File: src/rtl/muldiv_pkg.sv
// Shared definitions for the HI/LO multiply/divide sequencer: decoder bit
// positions, md_op encodings and controller state encoding.
package muldiv_pkg;

    localparam int IDX_MULT  = 47;
    localparam int IDX_MULTU = 48;
    localparam int IDX_DIV   = 53;
    localparam int IDX_DIVU  = 32;
    localparam int IDX_MFHI  = 42;
    localparam int IDX_MFLO  = 43;
    localparam int IDX_MTHI  = 45;
    localparam int IDX_MTLO  = 46;

    localparam logic [1:0] OP_MULT  = 2'b00;
    localparam logic [1:0] OP_MULTU = 2'b01;
    localparam logic [1:0] OP_DIV   = 2'b10;
    localparam logic [1:0] OP_DIVU  = 2'b11;

    typedef enum logic [1:0] {
        ST_IDLE  = 2'b00,
        ST_ISSUE = 2'b01,
        ST_WAIT  = 2'b10
    } state_t;

    // Several muldiv bits at once is illegal; pick a fixed winner so the op is defined.
    function automatic logic [1:0] op_select(input logic mult, input logic multu, input logic div);
        logic [1:0] op;
        if (mult) begin
            op = OP_MULT;
        end else if (multu) begin
            op = OP_MULTU;
        end else if (div) begin
            op = OP_DIV;
        end else begin
            op = OP_DIVU;
        end
        return op;
    endfunction

endpackage

File: src/rtl/muldiv_ctrl_hilo_regfile.sv
// HI/LO architectural registers with a move-to write port and a
// mul/div result write port.
module hilo_regfile (
    input  logic        clk,
    input  logic        rst,
    input  logic        i_mthi,
    input  logic        i_mtlo,
    input  logic [31:0] i_mt_data,
    input  logic        i_res_we,
    input  logic [31:0] i_res_hi,
    input  logic [31:0] i_res_lo,
    output logic [31:0] o_hi,
    output logic [31:0] o_lo
);

    logic [31:0] r_hi;
    logic [31:0] r_lo;

    // Result and move-to writes never coincide; the result would win if they did.
    always_ff @(posedge clk) begin
        if (rst) begin
            r_hi <= 32'h0000_0000;
            r_lo <= 32'h0000_0000;
        end else if (i_res_we) begin
            r_hi <= i_res_hi;
            r_lo <= i_res_lo;
        end else begin
            if (i_mthi) begin
                r_hi <= i_mt_data;
            end
            if (i_mtlo) begin
                r_lo <= i_mt_data;
            end
        end
    end

    assign o_hi = r_hi;
    assign o_lo = r_lo;

endmodule

File: src/rtl/muldiv_ctrl.sv
// HI/LO multiply/divide sequencer: issues ops to an external iterative unit,
// stalls the core while busy and services MFHI/MFLO/MTHI/MTLO.
module muldiv_ctrl
    import muldiv_pkg::*;
#(
    parameter int CODE_W  = 54,
    parameter int TIMEOUT = 64
) (
    input  logic              clk,
    input  logic              rst,
    input  logic              instr_valid,
    input  logic [CODE_W-1:0] code,
    input  logic [31:0]       rs_val,
    input  logic [31:0]       rt_val,
    input  logic              flush,
    output logic              stall,
    output logic [31:0]       hilo_rdata,
    output logic              md_start,
    output logic [1:0]        md_op,
    output logic [31:0]       md_a,
    output logic [31:0]       md_b,
    output logic              md_abort,
    input  logic              md_done,
    input  logic [31:0]       md_hi,
    input  logic [31:0]       md_lo,
    output logic              timeout_err,
    output logic [31:0]       hi_q,
    output logic [31:0]       lo_q
);

    localparam int               CNT_W    = 8;
    localparam logic [CNT_W-1:0] CNT_LAST = CNT_W'(TIMEOUT - 1);

    state_t           r_state;
    state_t           w_state_nxt;
    logic [CNT_W-1:0] r_cnt;
    logic             r_md_start;
    logic             r_md_abort;
    logic             r_timeout_err;
    logic [1:0]       r_md_op;
    logic [31:0]      r_md_a;
    logic [31:0]      r_md_b;

    logic        w_mult, w_multu, w_div, w_divu;
    logic        w_mthi, w_mtlo, w_mfhi, w_mflo;
    logic        w_is_muldiv, w_is_mt, w_is_mf;
    logic [1:0]  w_op;
    logic        w_divzero, w_accept, w_mt_ok;
    logic        w_stall, w_res_we, w_abort_set, w_tmo_set;
    logic [31:0] w_hi, w_lo;
    logic        w_code_unused;

    assign w_mult  = instr_valid & code[IDX_MULT];
    assign w_multu = instr_valid & code[IDX_MULTU];
    assign w_div   = instr_valid & code[IDX_DIV];
    assign w_divu  = instr_valid & code[IDX_DIVU];
    assign w_mthi  = instr_valid & code[IDX_MTHI];
    assign w_mtlo  = instr_valid & code[IDX_MTLO];
    assign w_mfhi  = instr_valid & code[IDX_MFHI];
    assign w_mflo  = instr_valid & code[IDX_MFLO];

    // Class priority on illegal multi-hot codes: muldiv, then move-to, then move-from.
    assign w_is_muldiv = w_mult | w_multu | w_div | w_divu;
    assign w_is_mt     = ~w_is_muldiv & (w_mthi | w_mtlo);
    assign w_is_mf     = ~w_is_muldiv & ~w_is_mt & (w_mfhi | w_mflo);

    assign w_op      = op_select(w_mult, w_multu, w_div);
    assign w_divzero = w_op[1] & (rt_val == 32'h0000_0000);
    assign w_accept  = (r_state == ST_IDLE) & w_is_muldiv & ~w_divzero & ~flush;
    assign w_mt_ok   = (r_state == ST_IDLE) & w_is_mt & ~flush;

    // Remaining decoder bits belong to other execution units.
    assign w_code_unused = ^code;

    // Next-state, stall and one-shot event decode.
    always_comb begin
        w_state_nxt = r_state;
        w_stall     = 1'b0;
        w_res_we    = 1'b0;
        w_abort_set = 1'b0;
        w_tmo_set   = 1'b0;
        case (r_state)
            ST_IDLE: begin
                if (w_accept) begin
                    w_state_nxt = ST_ISSUE;
                    w_stall     = 1'b1;
                end else begin
                    w_state_nxt = ST_IDLE;
                end
            end
            ST_ISSUE: begin
                w_stall = 1'b1;
                if (flush) begin
                    w_state_nxt = ST_IDLE;
                    w_abort_set = 1'b1;
                end else begin
                    w_state_nxt = ST_WAIT;
                end
            end
            ST_WAIT: begin
                if (flush) begin
                    w_state_nxt = ST_IDLE;
                    w_abort_set = 1'b1;
                end else if (md_done) begin
                    w_state_nxt = ST_IDLE;
                    w_res_we    = 1'b1;
                end else if (r_cnt == CNT_LAST) begin
                    w_state_nxt = ST_IDLE;
                    w_abort_set = 1'b1;
                    w_tmo_set   = 1'b1;
                end else begin
                    w_stall = 1'b1;
                end
            end
            default: begin
                w_state_nxt = ST_IDLE;
            end
        endcase
    end

    // State, wait counter and registered handshake outputs.
    always_ff @(posedge clk) begin
        if (rst) begin
            r_state       <= ST_IDLE;
            r_cnt         <= 8'd0;
            r_md_start    <= 1'b0;
            r_md_abort    <= 1'b0;
            r_timeout_err <= 1'b0;
            r_md_op       <= 2'b00;
            r_md_a        <= 32'h0000_0000;
            r_md_b        <= 32'h0000_0000;
        end else begin
            r_state    <= w_state_nxt;
            r_md_start <= w_accept;
            r_md_abort <= w_abort_set;
            r_cnt      <= (r_state == ST_WAIT) ? (r_cnt + 8'd1) : 8'd0;
            if (w_accept) begin
                r_md_op <= w_op;
                r_md_a  <= rs_val;
                r_md_b  <= rt_val;
            end
            if (w_tmo_set) begin
                r_timeout_err <= 1'b1;
            end
        end
    end

    hilo_regfile u_hilo (
        .clk       (clk),
        .rst       (rst),
        .i_mthi    (w_mt_ok & w_mthi),
        .i_mtlo    (w_mt_ok & w_mtlo),
        .i_mt_data (rs_val),
        .i_res_we  (w_res_we),
        .i_res_hi  (md_hi),
        .i_res_lo  (md_lo),
        .o_hi      (w_hi),
        .o_lo      (w_lo)
    );

    // Move-from read port; HI wins if both move-from bits are set.
    always_comb begin
        if (w_is_mf & w_mfhi) begin
            hilo_rdata = w_hi;
        end else if (w_is_mf & w_mflo) begin
            hilo_rdata = w_lo;
        end else begin
            hilo_rdata = 32'h0000_0000;
        end
    end

    assign stall       = w_stall;
    assign md_start    = r_md_start;
    assign md_abort    = r_md_abort;
    assign md_op       = r_md_op;
    assign md_a        = r_md_a;
    assign md_b        = r_md_b;
    assign timeout_err = r_timeout_err;
    assign hi_q        = w_hi;
    assign lo_q        = w_lo;

endmodule

File: config.mk
export PLATFORM = ihp-sg13g2
export DESIGN_NAME = muldiv_ctrl
export DESIGN_NICKNAME = d
export VERILOG_FILES = /design/src/rtl/muldiv_pkg.sv /design/src/rtl/muldiv_ctrl_hilo_regfile.sv /design/src/rtl/muldiv_ctrl.sv
export SDC_FILE = /design/constraint.sdc
export NUM_CORES = 1
export LEC_CHECK = 0
export ABC_CLOCK_PERIOD_IN_PS = 1500
export BUFFER_PORTS_ARGS = -buffer_cell sg13g2_buf_4
export CAP_MARGIN = 0
export CORE_MARGIN = 25
export CORE_UTILIZATION = 51
export DETAILED_ROUTE_END_ITERATION = 7
export GPL_TIMING_DRIVEN = 0
export HOLD_SLACK_MARGIN = 0.03
export MAX_ROUTING_LAYER = Metal4
export PLACE_DENSITY = 0.87
export SLEW_MARGIN = 10
export SYNTH_ARGS = -nofsm -noshare
export SYNTH_HDL_FRONTEND = slang
export SYNTH_SLANG_ARGS = --single-unit
File: constraint.sdc
create_clock -name clk -period 1.5 [get_ports clk]
set_input_delay 0.3 -clock clk [delete_from_list [all_inputs] [get_ports clk]]
set_output_delay 0.3 -clock clk [all_outputs]
set_load 0.005 [all_outputs]
==> results of run 1 <==
==> layout make-up <==
type / instances / share of cell area (%)
Tie cell: 143 / 4.404
Buffer: 85 / 4.111
Inverter: 36 / 0.8546
Sequential cell: 143 / 29.77
Multi-Input combinational cell: 692 / 29.20
Clock buffer: 49 / 6.382
Timing Repair Buffer: 412 / 24.93
Clock inverter: 15 / 0.3464
==> registers in the layout (all words and copies together), names as in the netlist, 2 cells and up <==
name,flops
md_a,32
u_hilo.o_hi,32
md_op,2
r_cnt,8
md_b,32
u_hilo.o_lo,32
r_state,2
==> cell usage in the layout (no fill, tap or decap), drive strengths merged <==
cell      n
o21ai     1
nand3   135
xor2      5
nand2   100
mux2     64
and4      1
inv      51
nor2    145
a22oi    33
dfrbpq  143
nor2b     7
nor4     10
buf     546
a21oi    37
or2       3
xnor2     2
nand3b    1
a21o     66
nor3     69
and2      2
tiehi   143
nand2b    5
and3      1
nand4     5
==> report_power, final <==
part	switching (mW)	internal, mW	total (mW)
Clock	1.50	3.19	4.69
Sequential	0.0673	5.32	5.39
Combinational	0.444	0.454	0.898
Total	2.01	8.97	11.0
==> cells by family (layout without fill, tap and decap cells) <==
family / count (synthesis) / count (layout) / synth area share [%]
mux: 64 / 64 / 7.765
compound gates: 137 / 137 / 10.30
simple gates: 484 / 484 / 26.85
other cells: 1 / 143 / 0.04853
flops: 143 / 143 / 46.84
xor+xnor: 7 / 7 / 0.6794
buf+inv: 122 / 597 / 7.510
==> through the flow <==
step                      total power [mW]  hold WS, ps  area [sq um]
final                                10.98        135.8         23570
after floorplan                      5.709        269.2         15990
after CTS                            10.84        111.5         23170
after global routing                 11.20        108.5         23570
after global placement               6.191        273.9         20400
after detailed placement             6.247        283.3         20920
==> synthesized netlist by cell type (2+ instances only) <==
cell	instances	share of area, %
sg13g2_nor2_1	144	7.0
sg13g2_dfrbpq_1	143	47
sg13g2_nand3_1	135	8.2
sg13g2_nand2_1	100	4.9
sg13g2_nor3_1	67	4.1
sg13g2_a21o_1	66	5.6
sg13g2_mux2_1	64	7.8
sg13g2_a21oi_1	37	2.2
sg13g2_inv_1	36	1.3
sg13g2_buf_1	34	1.7
sg13g2_a22oi_1	33	2.4
sg13g2_buf_2	32	1.9
sg13g2_buf_8	11	1.7
sg13g2_buf_4	9	0.87
sg13g2_nor4_1	9	0.66
sg13g2_nor2b_1	7	0.42
sg13g2_nand2b_1	5	0.30
sg13g2_nand4_1	5	0.36
sg13g2_xor2_1	5	0.49
sg13g2_or2_1	3	0.18
sg13g2_and2_1	2	0.12
sg13g2_nor3_2	2	0.22
sg13g2_xnor2_1	2	0.19
==> critical path: stages <==
cell,delay (ps)
sg13g2_buf_16,60
sg13g2_nor4_2,230
sg13g2_nand3_1,150
sg13g2_buf_4,120
sg13g2_nor3_2,110
sg13g2_buf_8,130
sg13g2_buf_16,80
sg13g2_buf_16,70
sg13g2_a22oi_1,110
sg13g2_inv_1,100
sg13g2_buf_8,90
==> path summary, 6_finish.rpt <==
path	end	slack [ps]	cells past startpoint
max	hilo_rdata[23]	-340	11
min	u_hilo.o_hi[20]	140	3
max reg2reg	u_hilo.o_lo[19]	-80	9
min reg2reg	timeout_err	290	2
==> repair_timing <==
item                                    4_1_cts  5_1_grt
setup buffers                                27       14
pin swaps                                    18       25
hold endpoints to repair                      0        0
resized for setup                            62       54
endpoints found under the setup margin      132      136
==> metal layers <==
layer   GRT usage (%)  wire, um  vias to the layer above
Metal5              -         0                        -
Metal4          2.146      7082                        0
Metal3          22.26     25360                      942
Metal2          36.01     27260                     4879
Metal1              -         -                     4487
==> qor.log, run 1 <==
qor: drt.vias_per_std_cell 6.545
qor: worst_setup_path.path_class in -> out
qor: run_status.violations max-fanout violations, negative setup slack
qor: drt.drc 0
qor: placed_design.placement.setup.worst_slack -618.4 ps
qor: clock_tree.clkSlewWorstSetupHoldPaths 30 ps
qor: placed_design.port_buffers 304
qor: run.drv_cap 0
qor: layout.area_occupied_by_multi_input_gates 6882 sq um
qor: worst_setup_path.crit_path_start_kind input port
qor: die.die-area 48950 sq um
qor: global_route.grt-ovfl-total 0
qor: layout.syn2layout_area_growth 57.58%
qor: clock_tree.cts.hold.buffers_added 0
qor: global_route.grt_first_pass_wirelength 78460 um
qor: run_status.status finished with violations
qor: clock_tree.clock_latency_late_sink 380 ps
qor: die.design.core.area 28340 sq um
qor: die.n_tap_cell 0
qor: die.row_count 44
qor: placed_design.number_of_placed_instances_taps_included 1476
qor: die.die_width 221.2 um
qor: clock_tree.cts_buffer_count 49
qor: worst_setup_path.setup.worst_path.end_class output port
qor: global_route.track_usage 20.32%
qor: sta.post-route-min-period 1841 ps
qor: worst_setup_path.cp.arrival 1540 ps
qor: global_route.antenna_found_initial 0
qor: logic_synthesis.synth-warning-count 1
qor: layout.layout-drive-gt1-share 29.97%
qor: sta.hold_viol 0
qor: sta.skew 13.26 ps
qor: sta.post-route-period-util 122.7%
qor: layout.fillerInstances 951
qor: worst_setup_path.reg2reg_from r_state[0]
qor: global_route.grt_start_max_net_pins 17
qor: die.ios 353
qor: layout.final_core_utilization 83.16%
qor: drt.first_pass_iters 5
qor: worst_setup_path.required_time_of_the_critical_path 1200 ps
qor: clock_tree.clock_sink_count 143
qor: sta.pins_over_their_fanout_limit 1
qor: logic_synthesis.synth_sequential_area_ratio 46.84%
qor: clock_tree.clock_tree.htree_level_count 5
qor: logic_synthesis.yosys_register_bits 143
qor: die.die-height 221.2 um
qor: sta.maxSlewHeadroom 90.32%
qor: layout.insertedDiodeCount 0
qor: placed_design.routabilityCongestion 0.8121
qor: worst_setup_path.critical_path.startpoint code[47]
qor: sta.layout_setup_ws -340.7 ps
qor: worst_hold_path.worstHoldStart rs_val[20]
qor: drt.vias 10.31k
qor: drt.detailedRoute.firstIterationViolations 1259
qor: worst_setup_path.crit_path_max_fanout 8
qor: die.floorplan.initialDensity 52.77%
qor: power.vdd_ir_drop_max 21170 uV
qor: logic_synthesis.netlist_area 14960 sq um
qor: sta.final_max_slew_viol_count 0
qor: drt.detail-route-antenna-nets 0
qor: sta.summed_negative_setup_slack_over_all_endpoints -8878 ps
qor: clock_tree.cts_buffer_depth 3
qor: clock_tree.clock_tree.root_cell sg13g2_buf_8
qor: sta.rsz0062_at_grt true
qor: logic_synthesis.synth_cell_types 30
qor: global_route.grt_pass1_vias 9510
qor: worst_hold_path.holdCritPathClass in -> reg
qor: sta.max_slew.worst_pin.slew 242.7 ps
qor: layout.ff_latch_area 7016 sq um
qor: power.leakagePower 558.7 nW
qor: placed_design.dp.final_hpwl 40570 um
qor: sta.finalSetupViolCount 36
qor: power.power_density 465.9 nW/um^2
qor: layout.final_net_count 1749
qor: logic_synthesis.synthesis.area_per_instance 15.61 sq um
qor: logic_synthesis.synthCells 958
qor: sta.fmax 543.3 MHz
qor: layout.stdcell_count 1575
qor: clock_tree.cts_tree done
qor: drt.total_wirelength_of_the_detailed_routed_design 59700 um
qor: drt.avgRoutedWirePerCell 37.90 um
qor: logic_synthesis.synth_flop_cell sg13g2_dfrbpq_1
No activity file was read; power rests on OpenSTA's default activity.
==> run 2, diff against run 1 <==
CORE_ASPECT_RATIO = 0.5   (was default)
==> qor.log, run 2 (same netlist as run 1, synthesis figures left out) <==
qor: run_status.status finished with violations
qor: run_status.violations max-fanout violations, negative setup slack
qor: clock_tree.cts_buffer_count 49
qor: drt.avgRoutedWirePerCell 39.23 um
qor: worst_hold_path.holdCritPathClass in -> reg
qor: placed_design.routabilityCongestion 0.6559
qor: worst_setup_path.worstRegToRegCells 10
qor: drt.vias_per_std_cell 6.747
qor: placed_design.number_of_placed_instances_taps_included 1476
qor: die.die-area 49990 sq um
qor: clock_tree.clock_latency_late_sink 370 ps
qor: worst_setup_path.crit_path_max_fanout 8
qor: sta.skew 7.780 ps
qor: worst_setup_path.reg2reg_setup_slack -10 ps
qor: sta.finalSetupViolCount 62
qor: drt.drc 0
qor: worst_setup_path.crit_path_cell_trace buf_16, nor4_2, nand3_1, buf_4, nor3_2, buf_8, buf_16, buf_16, a22oi_1, inv_2, buf_8
qor: worst_setup_path.critPathSlowestCell sg13g2_nor4_2
qor: die.die_width 292.2 um
qor: global_route.track_usage 20.20%
qor: sta.pins_over_their_fanout_limit 1
qor: power.p_sw_share 19.13%
qor: clock_tree.clock_sink_count 143
qor: clock_tree.clock_tree.root_cell sg13g2_buf_8
qor: sta.rsz0062_at_grt true
qor: worst_setup_path.setup.worst_path.end_class output port
qor: global_route.grt_first_pass_wirelength 81040 um
qor: power.p_switching 2.125 mW
qor: worst_setup_path.crit_path_start_kind input port
qor: clock_tree.clock_tree.htree_level_count 5
qor: drt.first_pass_iters 5
qor: sta.post-route-period-util 119.8%
qor: sta.layout_setup_ws -297.1 ps
qor: clock_tree.clkSlewWorstSetupHoldPaths 30 ps
qor: drt.total_wirelength_of_the_detailed_routed_design 62540 um
qor: layout.fillerInstances 863
qor: layout.insertedDiodeCount 0
qor: sta.final_max_slew_viol_count 0
qor: global_route.antenna_found_initial 0
qor: drt.detailedRoute.firstIterationViolations 1459
qor: worst_hold_path.hold_path_depth 3
qor: global_route.grt_start_max_net_pins 17
qor: power.p_total 11.11 mW
qor: placed_design.placement.setup.worst_slack -671.0 ps
qor: worst_hold_path.worstHoldStart rs_val[10]
qor: power.leakagePower 552.5 nW
qor: layout.mostFrequentLayoutCell sg13g2_buf_4
qor: placed_design.port_buffers 304
qor: power.vdd_ir_drop_max 12990 uV
qor: clock_tree.cts_buffer_depth 3
qor: drt.vias 10.75k
qor: run.drv_cap 0
qor: power.power_density 464.9 nW/um^2
qor: clock_tree.cts_tree done
qor: worst_hold_path.min_delay_worst_endpoint u_hilo.o_hi[10]
qor: worst_setup_path.cp.arrival 1500 ps
qor: sta.fmax 556.5 MHz
qor: sta.hold_viol 0
qor: worst_setup_path.crit_reg_reg_endpoint u_hilo.o_lo[2]
qor: layout.stdcell_count 1594
qor: global_route.grt-ovfl-total 0
qor: layout.final_core_utilization 84.46%
qor: sta.post-route-min-period 1797 ps
qor: global_route.grt_pass1_vias 9743
qor: sta.finalHoldWorstSlack 137.6 ps
qor: layout.syn2layout_area_growth 59.77%
qor: worst_setup_path.critPathMaxStageDelay 230 ps
qor: worst_setup_path.path_class in -> out
qor: placed_design.dp.final_hpwl 41150 um
qor: layout.layout_common_cells sg13g2_buf_4, sg13g2_tiehi, sg13g2_nor2_1, sg13g2_dfrbpq_1, sg13g2_nand3_1
qor: clock_tree.cts.hold.buffers_added 0
qor: worst_setup_path.reg2reg_from r_state[0]
qor: worst_setup_path.required_time_of_the_critical_path 1200 ps
qor: die.n_tap_cell 0
qor: power.p_comb_share 8.4%
qor: worst_setup_path.timing.critical_path.mode_cell sg13g2_buf_16
qor: power.sequentialPowerShare 48.5%
qor: die.row_count 31
qor: layout.layout-drive-gt1-share 31.24%
qor: die.design.core.area 28290 sq um
qor: die.ios 353
qor: drt.detail-route-antenna-nets 0
qor: sta.maxSlewHeadroom 89.19%
qor: die.die-height 171.1 um
qor: power.power.share.clock 43.0%
qor: die.floorplan.initialDensity 52.86%
qor: layout.final_net_count 1768
qor: sta.max_slew.worst_pin.slew 271.0 ps
qor: power.cell_internal_power 8.984 mW
==> run 2: final cells by class <==
| cell class | count | area [sq um] | area share [%] |
|---|---|---|---|
| plain buffers | 84 | 999.7 | 4.184 |
| tie cells | 143 | 1038 | 4.343 |
| repair buffers | 432 | 6069 | 25.40 |
| clock buffers | 49 | 1504 | 6.295 |
| clock inverters | 15 | 81.65 | 0.3417 |
| flip-flops and latches | 143 | 7014 | 29.35 |
| inverters | 36 | 206.8 | 0.8656 |
| multi-input cells | 692 | 6982 | 29.22 |
==> run 2: per-layer routing <==
layer   vias to the layer above  global-route usage (%)  wire (um)
Metal5                        -                       -          0
Metal2                     5118                   41.02      31290
Metal4                        0                   2.081       9815
Metal1                     4525                       -          -
Metal3                     1111                   18.14      21430
==> run 2: metrics by stage <==
stage	TNS (ps)	area (sq um)
floorplan	0	15990
CTS	-5543	23360
global placement	-15090	20400
detailed placement	-55890	20920
global route	-11250	23900
finish	-8495	23900
==> run 2: worst max-delay path: cells and delay by family <==
| kind | cells | cell delay, ps |
|---|---|---|
| buffers and inverters | 7 | 610 |
| AOI/OAI and AO/OA | 1 | 120 |
| and+or+nand+nor | 3 | 460 |
==> run 2: worst max-delay path by stage <==
stage / from / end / slack, ps / depth (start not counted)
finish: code[47] / hilo_rdata[2] / -300 / 11
global route: code[47] / hilo_rdata[1] / -350 / 11
CTS: code[32] / hilo_rdata[1] / -180 / 11
detailed placement: code[48] / hilo_rdata[17] / -670 / 9
global placement: code[48] / hilo_rdata[2] / -390 / 8
floorplan: code[48] / hilo_rdata[10] / 80 / 6
==> run 2: power groups by stage <==
stage	clock, mW	sequential [mW]	combinational (mW)
floorplan	0	5.41	0.298
global placement	0	5.42	0.775
detailed placement	0	5.43	0.825
CTS	4.65	5.39	0.846
global route	4.92	5.40	0.993
finish	4.78	5.39	0.935
==> run 2: what timing repair did <==
| action | 4_1_cts | 5_1_grt |
|---|---|---|
| hold endpoints to repair | 0 | 0 |
| endpoints found under the setup margin | 135 | 148 |
| setup buffers | 43 | 24 |
| pin swaps | 25 | 22 |
| gates resized for setup | 62 | 87 |
==> run 3, diff against run 2 <==
--- a/config.mk
+++ b/config.mk
@@ -17,4 +17,5 @@
 export MAX_ROUTING_LAYER = Metal4
 export PLACE_DENSITY = 0.87
+export SETUP_SLACK_MARGIN = 0.1
 export SLEW_MARGIN = 10
 export SYNTH_ARGS = -nofsm -noshare
==> constraint.sdc (replaced) <==
create_clock -name clk -period 1.5 [get_ports clk]
set_input_delay 0.3 -clock clk [delete_from_list [all_inputs] [get_ports clk]]
set_output_delay 0.3 -clock clk [all_outputs]
set_load 0.01 [all_outputs]
==> qor.log, run 3 (same netlist as run 1, synthesis figures left out) <==
qor: sta.final_max_slew_viol_count 0
qor: placed_design.dp.final_hpwl 40670 um
qor: worst_setup_path.reg2reg_setup_slack -480 ps
qor: worst_setup_path.setup.worst_path.end md_abort
qor: sta.post-route-period-util 132.3%
qor: die.die-height 171.1 um
qor: drt.vias 12.01k
qor: run.drv_cap 0
qor: sta.hold_viol 0
qor: drt.first_pass_iters 5
qor: worst_setup_path.worstRegToRegCells 17
qor: worst_setup_path.setup.worst_path.end_class flop
qor: sta.max_slew.worst_pin.slew 348.6 ps
qor: sta.layout_setup_ws -485.0 ps
qor: drt.detailedRoute.firstIterationViolations 1990
qor: worst_setup_path.critPathSlowestCell sg13g2_dfrbpq_2
qor: die.die_width 292.2 um
qor: power.power_density 445.1 nW/um^2
qor: sta.pins_over_their_fanout_limit 1
qor: drt.detail-route-antenna-nets 0
qor: worst_setup_path.path_class reg -> reg
qor: run_status.status finished with violations
qor: placed_design.placement.setup.worst_slack -692.9 ps
qor: run_status.violations max-fanout violations, negative setup slack
qor: layout.layout_common_cells sg13g2_buf_4, sg13g2_tiehi, sg13g2_dfrbpq_1, sg13g2_nand3_1, sg13g2_buf_1
qor: global_route.grt_first_pass_wirelength 86180 um
qor: clock_tree.clock_sink_count 143
qor: clock_tree.cts_buffer_depth 3
qor: sta.finalSetupViolCount 60
qor: sta.post-route-min-period 1985 ps
qor: worst_setup_path.crit_reg_reg_endpoint md_abort
qor: layout.syn2layout_area_growth 71.25%
qor: clock_tree.cts_tree done
qor: sta.maxSlewHeadroom 86.10%
qor: clock_tree.clock_tree.root_cell sg13g2_buf_8
qor: layout.final_net_count 1817
qor: layout.mostFrequentLayoutCell sg13g2_buf_4
qor: sta.skew 7.467 ps
qor: drt.metal2_length 34220 um
qor: worst_setup_path.critical-path-top-delay-family buffers and inverters
qor: global_route.grt_start_max_net_pins 17
qor: worst_hold_path.holdCritPathClass in -> reg
qor: worst_setup_path.reg2reg_from r_cnt[3]
qor: global_route.antenna_found_initial 0
qor: die.row_count 31
qor: sta.fmax 503.8 MHz
qor: placed_design.routabilityCongestion 0.6567
qor: placed_design.port_buffers 304
qor: drt.total_wirelength_of_the_detailed_routed_design 74490 um
qor: worst_setup_path.critPathMaxStageDelay 190 ps
qor: worst_setup_path.count_of_buffer_and_inverter_cells_on_the_critical_path 12
qor: drt.avgRoutedWirePerCell 45.34 um
qor: layout.fillerInstances 511
qor: drt.metal4_length 14300 um
qor: power.vdd_ir_drop_max 9925 uV
qor: die.floorplan.initialDensity 52.86%
qor: worst_setup_path.critical_path.startpoint r_cnt[3]
qor: die.design.core.area 28290 sq um
qor: global_route.track_usage 21.46%
qor: drt.metal3_length 25970 um
qor: drt.drc 0
qor: sta.rsz0062_at_grt true
qor: clock_tree.clock_tree.htree_level_count 5
qor: power.p_total 11.40 mW
qor: layout.insertedDiodeCount 0
qor: placed_design.number_of_placed_instances_taps_included 1476
qor: layout.stdcell_count 1643
qor: global_route.grt-ovfl-total 0
qor: sta.summed_negative_setup_slack_over_all_endpoints -14480 ps
qor: global_route.grt_pass1_vias 10.28k
qor: sta.finalHoldWorstSlack 140.8 ps
qor: worst_setup_path.crit_path_max_fanout 2
qor: power.leakagePower 534.5 nW
qor: clock_tree.cts.hold.buffers_added 0
qor: worst_setup_path.crit_path_cell_trace and4_1, buf_2, nand3_1, nor3_2, buf_1, buf_1, buf_2, buf_2, buf_2, buf_2, buf_2, buf_2, buf_2, buf_2, buf_8, a22oi_1, nor2_1
qor: clock_tree.cts_buffer_count 49
qor: layout.layout-drive-gt1-share 39.38%
qor: worst_setup_path.cp.arrival 2230 ps
qor: die.die-area 49990 sq um
qor: worst_setup_path.required_time_of_the_critical_path 1750 ps
qor: drt.vias_per_std_cell 7.312
qor: die.ios 353
qor: worst_setup_path.logic_depth_of_the_worst_setup_path_including_buffers 17
qor: worst_setup_path.timing.critical_path.mode_cell sg13g2_buf_2
qor: clock_tree.clkSlewWorstSetupHoldPaths 30 ps
qor: die.n_tap_cell 0
qor: clock_tree.clock_latency_late_sink 380 ps
qor: worst_setup_path.crit_path_start_kind flop
qor: drt.top_layer_used Metal4
## run 3: cell count changes in the layout (fill, tap and decap cells not counted), sizes merged
cell	before	now
buf	565	614
## run 3: worst min path at each step
stage                     start               to  slack, ps  cells after the start
detailed placement  timeout_err      timeout_err        290                      2
finish                md_hi[31]  u_hilo.o_hi[31]        140                      3
global placement       md_op[1]         md_op[1]        280                      2
global route         rs_val[24]  u_hilo.o_hi[24]        120                      3
floorplan              r_cnt[0]         r_cnt[0]        280                      1
CTS                  rs_val[24]  u_hilo.o_hi[24]        110                      3
## run 3: routing by layer
layer,up-vias,GRT usage [%]
Metal5,-,-
Metal4,0,4.207
Metal3,1658,19.20
Metal2,5728,41.67
Metal1,4628,-
## run 3: final cells by class
cell class	count	area [sq um]	area share, %
Buffer	86	1237	4.831
Clock buffer	49	1504	5.873
Clock inverter	15	81.65	0.3188
Inverter	36	212.3	0.8288
Multi-Input combinational cell	692	7523	29.37
Sequential cell	143	7016	27.39
Tie cell	143	1038	4.052
Timing Repair Buffer	479	7000	27.33
## run 3: metrics by stage
step / cell area [sq um] / utilization (%)
2_1_floorplan: 15990 / -
3_3_place_gp: 20400 / 72.10
3_5_place_dp: 20920 / 73.95
4_1_cts: 23820 / 84.21
5_1_grt: 25610 / 90.53
6_report: 25610 / 90.53
## run 3: where the power goes
group | internal, mW | switching [mW] | total [mW]
sequential | 5.32 | 0.0817 | 5.40
combinational | 0.510 | 0.583 | 1.09
clock | 3.20 | 1.70 | 4.90
## run 3: tightest hold or removal path, stage by stage
cell and delay (ps):
sg13g2_buf_4 60, sg13g2_nor2b_1 60, sg13g2_nor3_1 60
## run 3: repair_timing
action | 4_1_cts | 5_1_grt
pin swaps | 39 | 52
setup buffers | 73 | 30
setup endpoints to repair | 142 | 169
gates resized for setup | 114 | 258
